File: config.mk
export PLATFORM = ihp-sg13g2
export DESIGN_NAME = exe_alu_seq
export DESIGN_NICKNAME = d
export VERILOG_FILES = /design/src/rtl/exe_alu_seq.sv
export SDC_FILE = /design/constraint.sdc
export NUM_CORES = 1
export LEC_CHECK = 0
export BUFFER_PORTS_ARGS = -buffer_cell sg13g2_buf_2
export CORE_MARGIN = 20
export CORE_UTILIZATION = 55
export CTS_CLUSTER_SIZE = 7
export DETAILED_ROUTE_END_ITERATION = 10
export PLACE_DENSITY = 0.75
export SYNTH_ARGS = -nofsm -noshare
export SYNTH_HDL_FRONTEND = slang
export SYNTH_SLANG_ARGS = --single-unit
File: constraint.sdc
create_clock -name i_clk -period 5 [get_ports i_clk]
set_input_delay 0.25 -clock i_clk [delete_from_list [all_inputs] [get_ports i_clk]]
set_output_delay 0.25 -clock i_clk [all_outputs]
set_load 0.02 [all_outputs]
File: src/rtl/exe_alu_seq.sv
// Sequential execute-stage ALU: single-cycle logic/arith ops plus a
// shift-and-add unsigned multiplier (MULTU) that takes NB_DATA cycles.
// The result register holds between valid pulses; o_hi holds the upper
// word of the last completed multiply.
module exe_alu_seq #(
    parameter int unsigned NB_DATA = 32,
    parameter int unsigned NB_FUNC = 6,
    parameter int unsigned NB_CNT  = 6
) (
    input  logic               i_clk,
    input  logic               i_rst_n,
    input  logic               i_valid,
    input  logic [NB_FUNC-1:0] i_alu_func,
    input  logic [NB_DATA-1:0] i_data_a,
    input  logic [NB_DATA-1:0] i_data_b,
    input  logic               i_flush,
    output logic               o_ready,
    output logic               o_valid,
    output logic [NB_DATA-1:0] o_result,
    output logic [NB_DATA-1:0] o_hi,
    output logic               o_zero,
    output logic               o_illegal,
    output logic               o_stall
);

    // Function codes issued by alu_control.
    localparam logic [NB_FUNC-1:0] FuncAdd   = NB_FUNC'(6'b110001);
    localparam logic [NB_FUNC-1:0] FuncSubu  = NB_FUNC'(6'b100011);
    localparam logic [NB_FUNC-1:0] FuncAnd   = NB_FUNC'(6'b100100);
    localparam logic [NB_FUNC-1:0] FuncOr    = NB_FUNC'(6'b100101);
    localparam logic [NB_FUNC-1:0] FuncXor   = NB_FUNC'(6'b100110);
    localparam logic [NB_FUNC-1:0] FuncNor   = NB_FUNC'(6'b100111);
    localparam logic [NB_FUNC-1:0] FuncSlt   = NB_FUNC'(6'b101010);
    localparam logic [NB_FUNC-1:0] FuncLui   = NB_FUNC'(6'b001111);
    localparam logic [NB_FUNC-1:0] FuncMultu = NB_FUNC'(6'b011001);

    localparam int unsigned NbAcc = 2 * NB_DATA;
    localparam logic [NB_CNT-1:0] CntLast = NB_CNT'(NB_DATA - 1);

    typedef enum logic [1:0] {
        StIdle,
        StMul,
        StDone
    } state_e;

    state_e             state_q, state_d;
    logic [NbAcc-1:0]   mcand_q, mcand_d;
    logic [NB_DATA-1:0] mplier_q, mplier_d;
    logic [NbAcc-1:0]   acc_q, acc_d;
    logic [NB_CNT-1:0]  cnt_q, cnt_d;
    logic [NB_DATA-1:0] result_q, result_d;
    logic [NB_DATA-1:0] hi_q, hi_d;
    logic               valid_q, valid_d;
    logic               illegal_q, illegal_d;

    logic               accept;
    logic               done_ok;
    logic [NB_DATA-1:0] alu_res;
    logic               alu_ill;
    logic               is_mul;
    logic               slt_bit;

    assign accept  = i_valid && (state_q == StIdle) && !i_flush;
    assign slt_bit = ($signed(i_data_a) < $signed(i_data_b));

    // Decode the function code into a single-cycle result or a multiply start.
    always_comb begin
        alu_res = '0;
        alu_ill = 1'b0;
        is_mul  = 1'b0;
        case (i_alu_func)
            FuncAdd:   alu_res = i_data_a + i_data_b;
            FuncSubu:  alu_res = i_data_a - i_data_b;
            FuncAnd:   alu_res = i_data_a & i_data_b;
            FuncOr:    alu_res = i_data_a | i_data_b;
            FuncXor:   alu_res = i_data_a ^ i_data_b;
            FuncNor:   alu_res = ~(i_data_a | i_data_b);
            FuncSlt:   alu_res = {{(NB_DATA - 1){1'b0}}, slt_bit};
            FuncLui:   alu_res = i_data_b << 16;
            FuncMultu: is_mul  = 1'b1;
            default:   alu_ill = 1'b1;
        endcase
    end

    // Next-state logic for the FSM and the multiplier datapath.
    always_comb begin
        state_d   = state_q;
        mcand_d   = mcand_q;
        mplier_d  = mplier_q;
        acc_d     = acc_q;
        cnt_d     = cnt_q;
        result_d  = result_q;
        hi_d      = hi_q;
        valid_d   = 1'b0;
        illegal_d = 1'b0;
        case (state_q)
            StIdle: begin
                if (accept) begin
                    if (is_mul) begin
                        mcand_d  = {{NB_DATA{1'b0}}, i_data_a};
                        mplier_d = i_data_b;
                        acc_d    = '0;
                        cnt_d    = '0;
                        state_d  = StMul;
                    end else begin
                        result_d  = alu_res;
                        valid_d   = 1'b1;
                        illegal_d = alu_ill;
                    end
                end
            end
            StMul: begin
                if (i_flush) begin
                    state_d = StIdle;
                end else begin
                    if (mplier_q[0]) begin
                        acc_d = acc_q + mcand_q;
                    end
                    mcand_d  = mcand_q << 1;
                    mplier_d = mplier_q >> 1;
                    cnt_d    = cnt_q + NB_CNT'(1);
                    if (cnt_q == CntLast) begin
                        state_d = StDone;
                    end
                end
            end
            StDone: begin
                state_d = StIdle;
                // Commit the product only when the completion was not flushed.
                if (!i_flush) begin
                    result_d = acc_q[NB_DATA-1:0];
                    hi_d     = acc_q[NbAcc-1:NB_DATA];
                end
            end
            default: state_d = StIdle;
        endcase
    end

    // State and datapath registers.
    always_ff @(posedge i_clk or negedge i_rst_n) begin
        if (!i_rst_n) begin
            state_q   <= StIdle;
            mcand_q   <= '0;
            mplier_q  <= '0;
            acc_q     <= '0;
            cnt_q     <= '0;
            result_q  <= '0;
            hi_q      <= '0;
            valid_q   <= 1'b0;
            illegal_q <= 1'b0;
        end else begin
            state_q   <= state_d;
            mcand_q   <= mcand_d;
            mplier_q  <= mplier_d;
            acc_q     <= acc_d;
            cnt_q     <= cnt_d;
            result_q  <= result_d;
            hi_q      <= hi_d;
            valid_q   <= valid_d;
            illegal_q <= illegal_d;
        end
    end

    // Output mux: DONE presents the product directly so o_hi and o_result move
    // together with o_valid; a same-cycle flush masks the pulse and the update.
    always_comb begin
        done_ok   = (state_q == StDone) && !i_flush;
        o_ready   = (state_q == StIdle);
        o_stall   = !o_ready;
        o_valid   = done_ok || (valid_q && !i_flush);
        o_illegal = illegal_q && !i_flush;
        o_result  = done_ok ? acc_q[NB_DATA-1:0] : result_q;
        o_hi      = done_ok ? acc_q[NbAcc-1:NB_DATA] : hi_q;
        o_zero    = (o_result == '0);
    end

endmodule

# Word level (Yosys, flattened, before mapping)
# Index checks and enable logic that the tools add are counted.
[word_totals]
register_bits = 234
input_bits = 74
out_inout_bits = 69
word_cells = 93
[op_classes]
add_sub_neg = 4
n_lt_le_gt_ge = 1
eq_ne = 19
muxes = 37
n_bitwise = 5
reduce_logical = 18
[ops]
columns = ["op", "count"]
rows = [
  ["64-bit two-way mux", 7],
  ["32-bit two-way mux", 8],
  ["32-bit one-hot mux with 8 select lines", 1],
  ["64-bit one-hot mux with 2 select lines", 2],
  ["32-bit one-hot mux with 2 select lines", 2],
  ["64-bit adder", 1],
  ["6-bit equality test (second input constant)", 7],
  ["32-bit adder", 1],
  ["32-bit bitwise AND", 1],
  ["32-bit zero test", 1],
  ["32-bit < comparator", 1],
  ["32-bit inverter", 1],
  ["32-bit OR", 1],
  ["32-bit subtractor", 1],
  ["32-bit XOR", 1],
  ["6-bit two-way mux", 3],
  ["6-bit by 5-bit equality test with 1-bit output (second input constant)", 2],
  ["6-bit one-hot mux with 2 select lines", 1],
  ["9-bit OR reduction", 1],
  ["1-bit two-way mux", 8],
  ["2-bit two-way mux", 4],
  ["2-bit != test (second input constant)", 4],
  ["4-bit AND reduction", 2],
  ["6-bit by 1-bit adder with 6-bit output (second input constant)", 1],
  ["other kinds (15)", 22],
]

# Logic depth before layout (Yosys ltp)
# Gate-level depths: netlist of run 1.
[logic_depth]
word_depth = 6
depth_mapped = 24
ltp_nobuf = 19

# Worst setup path after synthesis of run 1
# OpenSTA, ideal clock, no wires.
[synth_timing]
path_type = "register to register"
startpoint = "register acc_q[18]"
endpoint = "register acc_q[59]"
setup_time_ns = 0.119
t_arrival_ns = 2.843
required_time_ns = 4.881
slack_ns = 2.038
path_stages_with_launch = 24
path_buffers = 4
synth_period_minus_slack_ns = 2.962
cell_sequence = "dfrbpq_1 -> buf_16 -> xor2_1 -> nand4_1 -> or4_1 -> nor3_2 -> a21o_2 -> or3_1 -> buf_8 -> a21oi_2 -> nor4_1 -> nor4_1 -> or3_1 -> buf_4 -> a221oi_1 -> nor4_2 -> nor4_2 -> o21ai_1 -> buf_2 -> a21oi_2 -> o21ai_1 -> xor2_1 -> a21o_1 -> a21o_1"
[synth_via]
elab_chain_len = 4
[synth_rtl]
columns = ["element", "line", "source"]
rows = [
  ["start, declared", "49", "logic [NbAcc-1:0] acc_q, acc_d;"],
  ["start signal, assigned", "145", "acc_q <= '0;"],
  ["start signal, assigned", "155", "acc_q <= acc_d;"],
  ["64-bit adder", "117", "acc_d = acc_q + mcand_q;"],
  ["64-bit two-way mux", "116", "if (mplier_q[0]) begin"],
  ["64-bit two-way mux", "113", "if (i_flush) begin"],
  ["64-bit one-hot mux with 2 select lines", "96", "case (state_q)"],
]
# Every way passes these cells. The select of a mux whose other input is x is not followed.
# A chain may end at the register's enable or synchronous reset.

# Worst setup path in the final report of run 1
[layout_timing]
startpoint = "register mcand_q[18]"
endpoint = "register acc_q[63]"
[layout_via]
elab_chain_len = 4
[layout_rtl]
columns = ["element", "line", "source"]
rows = [
  ["start, declared", "47", "logic [NbAcc-1:0] mcand_q, mcand_d;"],
  ["start signal, assigned", "153", "mcand_q <= mcand_d;"],
  ["64-bit adder", "117", ""],
  ["64-bit two-way mux", "116", ""],
  ["64-bit two-way mux", "113", ""],
  ["64-bit one-hot mux with 2 select lines", "96", ""],
]
# Every way passes these cells. The select of a mux whose other input is x is not followed.

==> results of run 1 <==
[flip-flops by register name (all words and copies together), names as in the netlist]
name and count:
cnt_q 6, valid_q 1, mplier_q 32, acc_q 64, mcand_q 64, hi_q 32, illegal_q 1, state_q 2
result_q 32
[metrics by stage]
step           std cells  setup slack (ns)  cell area (sq um)  power [uW]
2_1_floorplan       2677              2.04              34800        3310
5_1_grt             2765              1.22              37100        5530
6_report            2765              1.49              37100        5370
3_5_place_dp        2715              1.40              35000        3470
4_1_cts             2765              1.52              37100        5360
3_3_place_gp        2715              1.46              35000        3440
[synthesized netlist by cell type, types with 27 or more instances]
library cell,n,area [sq um]
a21o_1,75,953
a21oi_1,227,2060
a221oi_1,64,929
a22oi_1,38,412
and2_1,67,608
buf_1,302,2190
buf_2,39,354
dfrbpq_1,234,11500
inv_1,100,544
mux2_1,68,1230
nand2_1,333,2420
nand2b_1,27,245
nand3_1,73,662
nor2_1,187,1360
nor2b_1,31,281
nor3_1,76,689
o21ai_1,369,3350
xnor2_1,101,1470
xor2_1,99,1440
[kinds of logic (layout without fill, tap and decap cells)]
kind of cell	Yosys count	count (layout)	share of synthesized area, %
compound gates	783	783	22.5
xor+xnor	200	200	8.34
buf+inv	462	550	9.98
flops	234	234	32.9
mux	68	68	3.54
simple gates	930	930	22.7
[per-layer routing]
metal   wire length [um]  vias to the layer above  GRT usage, %
Metal4              6720                       16          1.32
Metal5                91                        -             0
Metal3             33600                      856          18.1
Metal1                 -                     9391             -
Metal2             37800                     8678          28.9
[worst reg2reg max path: cells and delay by family (launching register included)]
kind	cells	stage delay [ns]
AOI/OAI and AO/OA	6	0.90
xor gates and xnor gates	2	0.24
muxes	1	0.19
DFF	1	0.26
and+or+nand+nor	10	1.78
[cell type report]
type,count,share of cell area [%]
multi-input cells,1981,53.6
clock buffers,49,5.47
clock inverters,1,0.0294
flip-flops and latches,234,30.9
inverters,101,1.49
repair buffers,399,8.50
[power by group through the flow]
| stage | registers, uW | clock network, uW | logic, uW |
|---|---|---|---|
| 6_report | 2800 | 1900 | 668 |
| 5_1_grt | 2810 | 1980 | 735 |
| 4_1_cts | 2800 | 1910 | 658 |
| 3_5_place_dp | 2820 | 0 | 653 |
| 3_3_place_gp | 2810 | 0 | 628 |
| 2_1_floorplan | 2740 | 0 | 571 |
[worst paths after layout]
check / startpoint / endpoint
worst max-delay path: mcand_q[18]$_DFFE_PN0P_ / acc_q[63]$_DFFE_PN0P_
worst min register to register: mplier_q[8]$_DFFE_PN0P_ / mplier_q[8]$_DFFE_PN0P_
max in group asynchronous: i_rst_n / hi_q[25]$_DFFE_PN0P_
worst min-delay path: i_data_a[4] / mcand_q[4]$_DFFE_PN0P_
worst max register to register: mcand_q[18]$_DFFE_PN0P_ / acc_q[63]$_DFFE_PN0P_
min in group asynchronous: i_rst_n / mplier_q[19]$_DFFE_PN0P_
[cell usage in the layout (no fill, tap or decap), types with 21 or more instances in the layout]
cell | synthesis | final
a21o_1 | 75 | 75
a21oi_1 | 227 | 227
a221oi_1 | 64 | 64
a22oi_1 | 38 | 38
and2_1 | 67 | 67
buf_1 | 302 | 257
buf_16 | 1 | 40
buf_2 | 39 | 142
dfrbpq_1 | 234 | 234
inv_1 | 100 | 100
mux2_1 | 68 | 68
nand2_1 | 333 | 333
nand2b_1 | 27 | 27
nand3_1 | 73 | 73
nand4_1 | 21 | 21
nor2_1 | 187 | 187
nor2b_1 | 31 | 31
nor3_1 | 76 | 76
nor4_1 | 24 | 24
o21ai_1 | 369 | 369
or2_1 | 24 | 24
or3_1 | 24 | 24
xnor2_1 | 101 | 101
xor2_1 | 99 | 99
==> metrics.cfg, run 1 <==
[die]
die_w_um=292
chipHeight_um=292
nWellTaps=0
ioPinCount=143
core_sq_um=61700
floorplan.die_area_sq_um=85000
start_util_pct=56.4
rows=65

[setup_path]
critPathSlowestCell=nor4_1
required_ns=5.19
crit_fanout=7
path_class=flop to flop
ff2ff_path_depth=19
cp-end-kind=flop
cp_cell_sequence=xor2_1, nand4_1, or4_1, nor3_2, a21o_2, or3_1, a21oi_2, nor4_1, nor4_1, or3_1, a221oi_1, nor4_2, nor4_2, o21ai_1, a21oi_1, nor3_1, xor2_1, mux2_1, a21o_1
ff2ff_setup_slack_ns=1.49
critical-path-top-delay-family=simple AND/OR/NAND/NOR gates
critPathLaunchType=flop
worstPathArrival_ns=3.69
slowest_delay_ns=0.33
critical_path_buf_inv_count=0
path_depth=19

[pwr]
power.share.sequential_pct=52.1
leakage_uw=1.74
pwr_density_cell_nw_per_um2=145
netSwitchingPower_uw=1120
swShare_pct=20.8
clockPowerShare_pct=35.4
p_int_uw=4250
power_frac_comb_pct=12.4
peakVddDrop_mv=4.64

[drt]
wl_um=78200
drc=0
ant_nets=0
drt_iter0_drc=1523
vias=18900
post_drt_wl_per_cell_um=28.3
first_pass_iters=5
vias_per_cell=6.85

[sta]
hold_slack_ns=0.158
max_slew_margin_pct=74.4
min_period_ns=3.51
skew_ns=0.00840
worst_pin_slew_ns=0.643
finalHoldViolations=0
slew_violations=0
tns_ns=0
fmax_ghz=0.285
rsz0062_at_grt=false
setup_violations=0
finalCritPeriodShare_pct=70.2
drv_fanout=0

[synth]
netlist_area_sq_um=34800
syn_nets=2751
avgSynthCellArea_sq_um=13.0
synthCells=2677
synth_flop_cell=dfrbpq_1
ys_ff_latch=234
ys_warn_count=1
synth_seq_area_share_pct=32.9
synth.distinct_cells=38

[finish]
n_antenna_cell=0
drive_gt1_share_pct=7.78
area_growth_syn_to_layout_pct=6.52
nets=2834
finalCoreUtilization_pct=60.1
seq_area_sq_um=11500
multi_input_area_sq_um=19900
fill_cells=3364

[grt]
grt_usage_pct=11.8
antenna_found_initial=0
first_global_vias=18100
grt_overflow=0
grt_first_pass_wirelength_um=122000
grt_max_degree=9

[cts]
clk_latency_ns=0.31
hold_buffers=0
post-cts-setup-buffers=0
cts_tree=done
clock-sinks=234
cts_inserted_buffers=43
postCtsResizedCells=0
clockBufferDepth=3
htree_num_levels=3
clk_pin_slew_ns=0.02
root_buffer=buf_8

[status]
outcome=finished clean

[placed_design]
gp_congestion=0.528
post-dp-hpwl_um=62200
portBuffers=142

[worst_hold_path]
hold_path.class=primary input to flop
whs_path_depth=3

[flow_run]
maxCapViolCount=0

Power figures use the tool's default switching activity.
==> run 2, diff against run 1 <==
==> constraint.sdc (replaced) <==
create_clock -name i_clk -period 3.3 [get_ports i_clk]
set_input_delay 0.165 -clock i_clk [delete_from_list [all_inputs] [get_ports i_clk]]
set_output_delay 0.165 -clock i_clk [all_outputs]
set_load 0.02 [all_outputs]
==> run 2 against run 1 <==
  * The flow now finishes with violations (setup timing)
  * Clock skew is 0.0012 ns higher
  * Worst hold slack worse by 0.056 ns
  * Register-to-register slack lost 1.5 ns
  * Design area increased by 1.1%
  * First-iteration DRC count fell by 13%
  * Setup slack got worse by 1.5 ns
  * Critical path type unchanged
==> metrics.cfg, run 2 (synthesized netlist as in run 1, its figures left out) <==
[status]
outcome=finished with violations
violations=setup timing

[setup_path]
crit_fanout=7
critical_path_buf_inv_count=21
critPathSlowestCell=dfrbpq_1
reg2reg_from=mcand_q[2]$_DFFE_PN0P_
path_class=flop to flop
ff2ff_setup_slack_ns=-0.03
r2r_end=acc_q[31]$_DFFE_PN0P_
required_ns=3.48
worstPathArrival_ns=3.51
critPathLaunchType=flop
critical-path-top-delay-family=buffers and inverters
worst_path_most_repeated_cell=buf_1
ff2ff_path_depth=32
cp-end-kind=flop
slowest_delay_ns=0.27

[grt]
grt_max_degree=9
grt_overflow=0
first_global_vias=18100
grt_first_pass_wirelength_um=121000
antenna_found_initial=0
grt_usage_pct=11.7

[die]
floorplan.die_area_sq_um=85000
rows=65
ioPinCount=143
die_w_um=292
chipHeight_um=292
core_sq_um=61700
start_util_pct=56.4
nWellTaps=0

[finish]
nets=2878
final_cell_mix=369 x o21ai_1, 332 x nand2_1, 294 x buf_1, 227 x dfrbpq_1, 222 x a21oi_1
final_cell_area_sq_um=37500
drive_gt1_share_pct=8.44
fill_cells=3410
fin_cells=2809
seq_area_sq_um=11500
final_common_cell=o21ai_1
multi_input_area_sq_um=19900
area_growth_syn_to_layout_pct=7.68
n_antenna_cell=0
top_regs=acc_q x64, mcand_q x64

[placed_design]
gp_congestion=0.519
post-dp-hpwl_um=62300
place_inst=2724
portBuffers=142
placed_area_sq_um=35100

[sta]
fin_ws_ns=-0.0272
hold_slack_ns=0.102
setup_violations=1
max_slew_margin_pct=68.3
drv_fanout=0
finalHoldViolations=0
worst_pin_slew_ns=0.794
finalCritPeriodShare_pct=101
fmax_ghz=0.301
slew_violations=0
min_period_ns=3.33
skew_ns=0.00962

[drt]
drt_iter0_drc=1319
drc=0
vias_per_cell=6.76
ant_nets=0
first_pass_iters=5
vias=19000
post_drt_wl_per_cell_um=28.1
wl_um=78900

[cts]
cts_tree=done
clk_pin_slew_ns=0.03
clock-sinks=234
htree_num_levels=3
clockBufferDepth=3
clk_latency_ns=0.31
hold_buffers=0
cts_inserted_buffers=43
root_buffer=buf_8

[worst_hold_path]
min_from=i_data_b[27]
hold_path.class=primary input to flop
hold_end=mplier_q[27]$_DFFE_PN0P_
whs_path_depth=3

[pwr]
pwr_density_cell_nw_per_um2=218
peakVddDrop_mv=5.42
leakage_uw=1.70

[flow_run]
maxCapViolCount=0

## run 2: timing repair
item | 4_1_cts | 5_1_grt
gates cloned | 0 | 0
setup endpoints to repair | 3 | 12
pin swaps | 1 | 18
gates resized for setup | 0 | 17
setup buffers | 2 | 33
## run 2: layout make-up
class | count | area share [%]
clock buffer | 49 | 5.41
inverter | 101 | 1.47
multi-input combinational | 1981 | 53.2
sequential | 234 | 30.6
timing repair buffer | 443 | 9.31
clock inverter | 1 | 0.0290
## run 2: worst max-delay path by stage
stage | cells after the start | from | end | slack [ns]
5_1_grt | 32 | mcand_q[2]$_DFFE_PN0P_ | acc_q[31]$_DFFE_PN0P_ | -0.22
6_report | 32 | mcand_q[2]$_DFFE_PN0P_ | acc_q[31]$_DFFE_PN0P_ | -0.03
4_1_cts | 20 | mcand_q[18]$_DFFE_PN0P_ | acc_q[59]$_DFFE_PN0P_ | 0.02
3_5_place_dp | 19 | mcand_q[18]$_DFFE_PN0P_ | acc_q[63]$_DFFE_PN0P_ | -0.05
3_3_place_gp | 21 | i_data_b[0] | result_q[31]$_DFFE_PN0P_ | 0.02
2_1_floorplan | 23 | acc_q[18]$_DFFE_PN0P_ | acc_q[59]$_DFFE_PN0P_ | 0.34
## run 2: routing by layer
layer	vias up	track usage, %	wire (um)
Metal2	8737	28.4	38700
Metal3	778	18.4	34200
Metal5	-	0	45
Metal4	10	1.39	5920
Metal1	9475	-	-
## run 2: worst register-to-register path, delay by kind of cell, from the launching register on
kind / cells / stage delay, ns
compound gates: 8 / 1.05
flops: 1 / 0.27
simple gates: 2 / 0.24
buf+inv: 21 / 1.56
xor+xnor: 1 / 0.11
## run 2: metrics by stage
stage	util, %	total power, uW	setup slack, ns	TNS, ns
after floorplan	-	5020	0.338	0
after global placement	56.9	5210	0.0240	0
after detailed placement	56.9	5260	-0.0528	-0.147
after CTS	60.3	8130	0.0245	0
after global routing	60.8	8410	-0.221	-0.364
final	60.8	8170	-0.0272	-0.0272
## run 2: where the power goes
group          total [uW]  switching, uW  internal [uW]
clock network        2880            926           1950
logic                1050            631            414
registers            4240            147           4090
==> run 3, diff against run 2 <==
--- a/config.mk
+++ b/config.mk
@@ -10,6 +10,7 @@
 export CORE_UTILIZATION = 55
 export CTS_CLUSTER_SIZE = 7
 export DETAILED_ROUTE_END_ITERATION = 10
+export MAX_ROUTING_LAYER = Metal4
 export PLACE_DENSITY = 0.75
 export SYNTH_ARGS = -nofsm -noshare
 export SYNTH_HDL_FRONTEND = slang
==> run 3 against run 2 <==
  * The flow now finishes without violations
  * Combinational power hardly changed
  * Sequential cell count stayed put
  * Largest power group unchanged
  * Critical path depth stayed put
  * Maximum frequency is 1.5% higher
  * Die area stayed put
==> metrics.cfg, run 3 (synthesized netlist as in run 1, its figures left out) <==
[status]
outcome=finished clean

[setup_path]
worst_path_most_repeated_cell=buf_1
worstPathArrival_ns=3.46
critPathLaunchType=flop
slowest_delay_ns=0.26
path_class=flop to flop
critPathSlowestCell=dfrbpq_1
required_ns=3.48
crit_fanout=7
cp-end-kind=flop

[finish]
final_common_cell=o21ai_1
final_cell_area_sq_um=37500
final_cell_mix=369 x o21ai_1, 332 x nand2_1, 294 x buf_1, 227 x dfrbpq_1, 222 x a21oi_1
drive_gt1_share_pct=8.44
seq_area_sq_um=11500
fin_cells=2809
nets=2878
multi_input_area_sq_um=19900
fill_cells=3410
area_growth_syn_to_layout_pct=7.68
top_regs=acc_q x64, mcand_q x64
finalCoreUtilization_pct=60.8
n_antenna_cell=0

[sta]
fmax_ghz=0.305
finalCritPeriodShare_pct=99.3
setup_violations=0
slew_violations=0
min_period_ns=3.28
drv_fanout=0
hold_slack_ns=0.0996
finalHoldViolations=0
max_slew_margin_pct=63.7
fin_ws_ns=0.0233
worst_pin_slew_ns=0.910
skew_ns=0.0114

[grt]
grt_first_pass_wirelength_um=122000
antenna_found_initial=0
first_global_vias=18200
grt_overflow=0
grt_max_degree=9
grt_usage_pct=16.3

[placed_design]
post-dp-hpwl_um=62300
place_inst=2724
pre_cts_ws_ns=-0.0528
portBuffers=142
gp_congestion=0.644
placed_area_sq_um=35100

[cts]
root_buffer=buf_8
cts_inserted_buffers=43
clock-sinks=234
clk_pin_slew_ns=0.03
htree_num_levels=3
clockBufferDepth=3
clk_latency_ns=0.31
cts_tree=done

[die]
chipHeight_um=292
start_util_pct=56.4
core_sq_um=61700
ioPinCount=143
rows=65
floorplan.die_area_sq_um=85000
die_w_um=292
nWellTaps=0

[drt]
vias_per_cell=6.80
ant_nets=0
first_pass_iters=5
wl_um=78900
vias=19100
post_drt_wl_per_cell_um=28.1
drt_iter0_drc=1317
drc=0

[worst_hold_path]
hold_path.class=primary input to flop

[pwr]
pwr_density_cell_nw_per_um2=218
leakage_uw=1.70
peakVddDrop_mv=5.42

[flow_run]
maxCapViolCount=0

run 3: final timing paths:
check                                            to                     start  slack [ns]  cells past startpoint
setup / recovery              acc_q[31]$_DFFE_PN0P_    mcand_q[2]$_DFFE_PN0P_        0.02                     32
hold / removal             mplier_q[27]$_DFFE_PN0P_              i_data_b[27]         0.1                      3
setup reg to reg              acc_q[31]$_DFFE_PN0P_    mcand_q[2]$_DFFE_PN0P_        0.02                     32
hold reg to reg            mplier_q[22]$_DFFE_PN0P_  mplier_q[22]$_DFFE_PN0P_        0.28                      2
max in group asynchronous     acc_q[62]$_DFFE_PN0P_                   i_rst_n        2.29                      4
min in group asynchronous  mplier_q[27]$_DFFE_PN0P_                   i_rst_n        0.12                      1
run 3: area by class of cell:
class,count,share of cell area [%]
clock buffer,49,5.41
clock inverter,1,0.0290
inverter,101,1.47
multi-input combinational,1981,53.2
sequential,234,30.6
timing repair buffer,443,9.31
run 3: layer usage:
metal   part of all wire [%]  GRT usage, %  wire, um
Metal2                    49          28.4     38800
Metal3                    43          18.3     34100
Metal4                   7.6          1.42      6020
Metal5                     0             -         0
run 3: where the power goes:
group,internal [uW],switching (uW)
Clock,1950,930
Sequential,4090,147
Combinational,414,633
run 3: what timing repair did:
action / 4_1_cts / 5_1_grt
gates resized for setup: 0 / 17
setup endpoints to repair: 3 / 12
hold buffers: 0 / 0
pin swaps: 1 / 18
setup buffers: 2 / 33
gates cloned: 0 / 0
run 3: worst max-delay path, delay by kind of cell, from the launching register on:
kind / cells / cell delay, ns
compound gates: 8 / 1.03
xor+xnor: 1 / 0.11
flops: 1 / 0.26
simple gates: 2 / 0.24
buf+inv: 21 / 1.54
run 3: per-stage QoR:
| step | power, uW | TNS (ns) |
|---|---|---|
| floorplan | 5020 | 0 |
| global placement | 5210 | 0 |
| detailed placement | 5260 | -0.147 |
| CTS | 8130 | 0 |
| global route | 8410 | -0.365 |
| finish | 8170 | 0 |
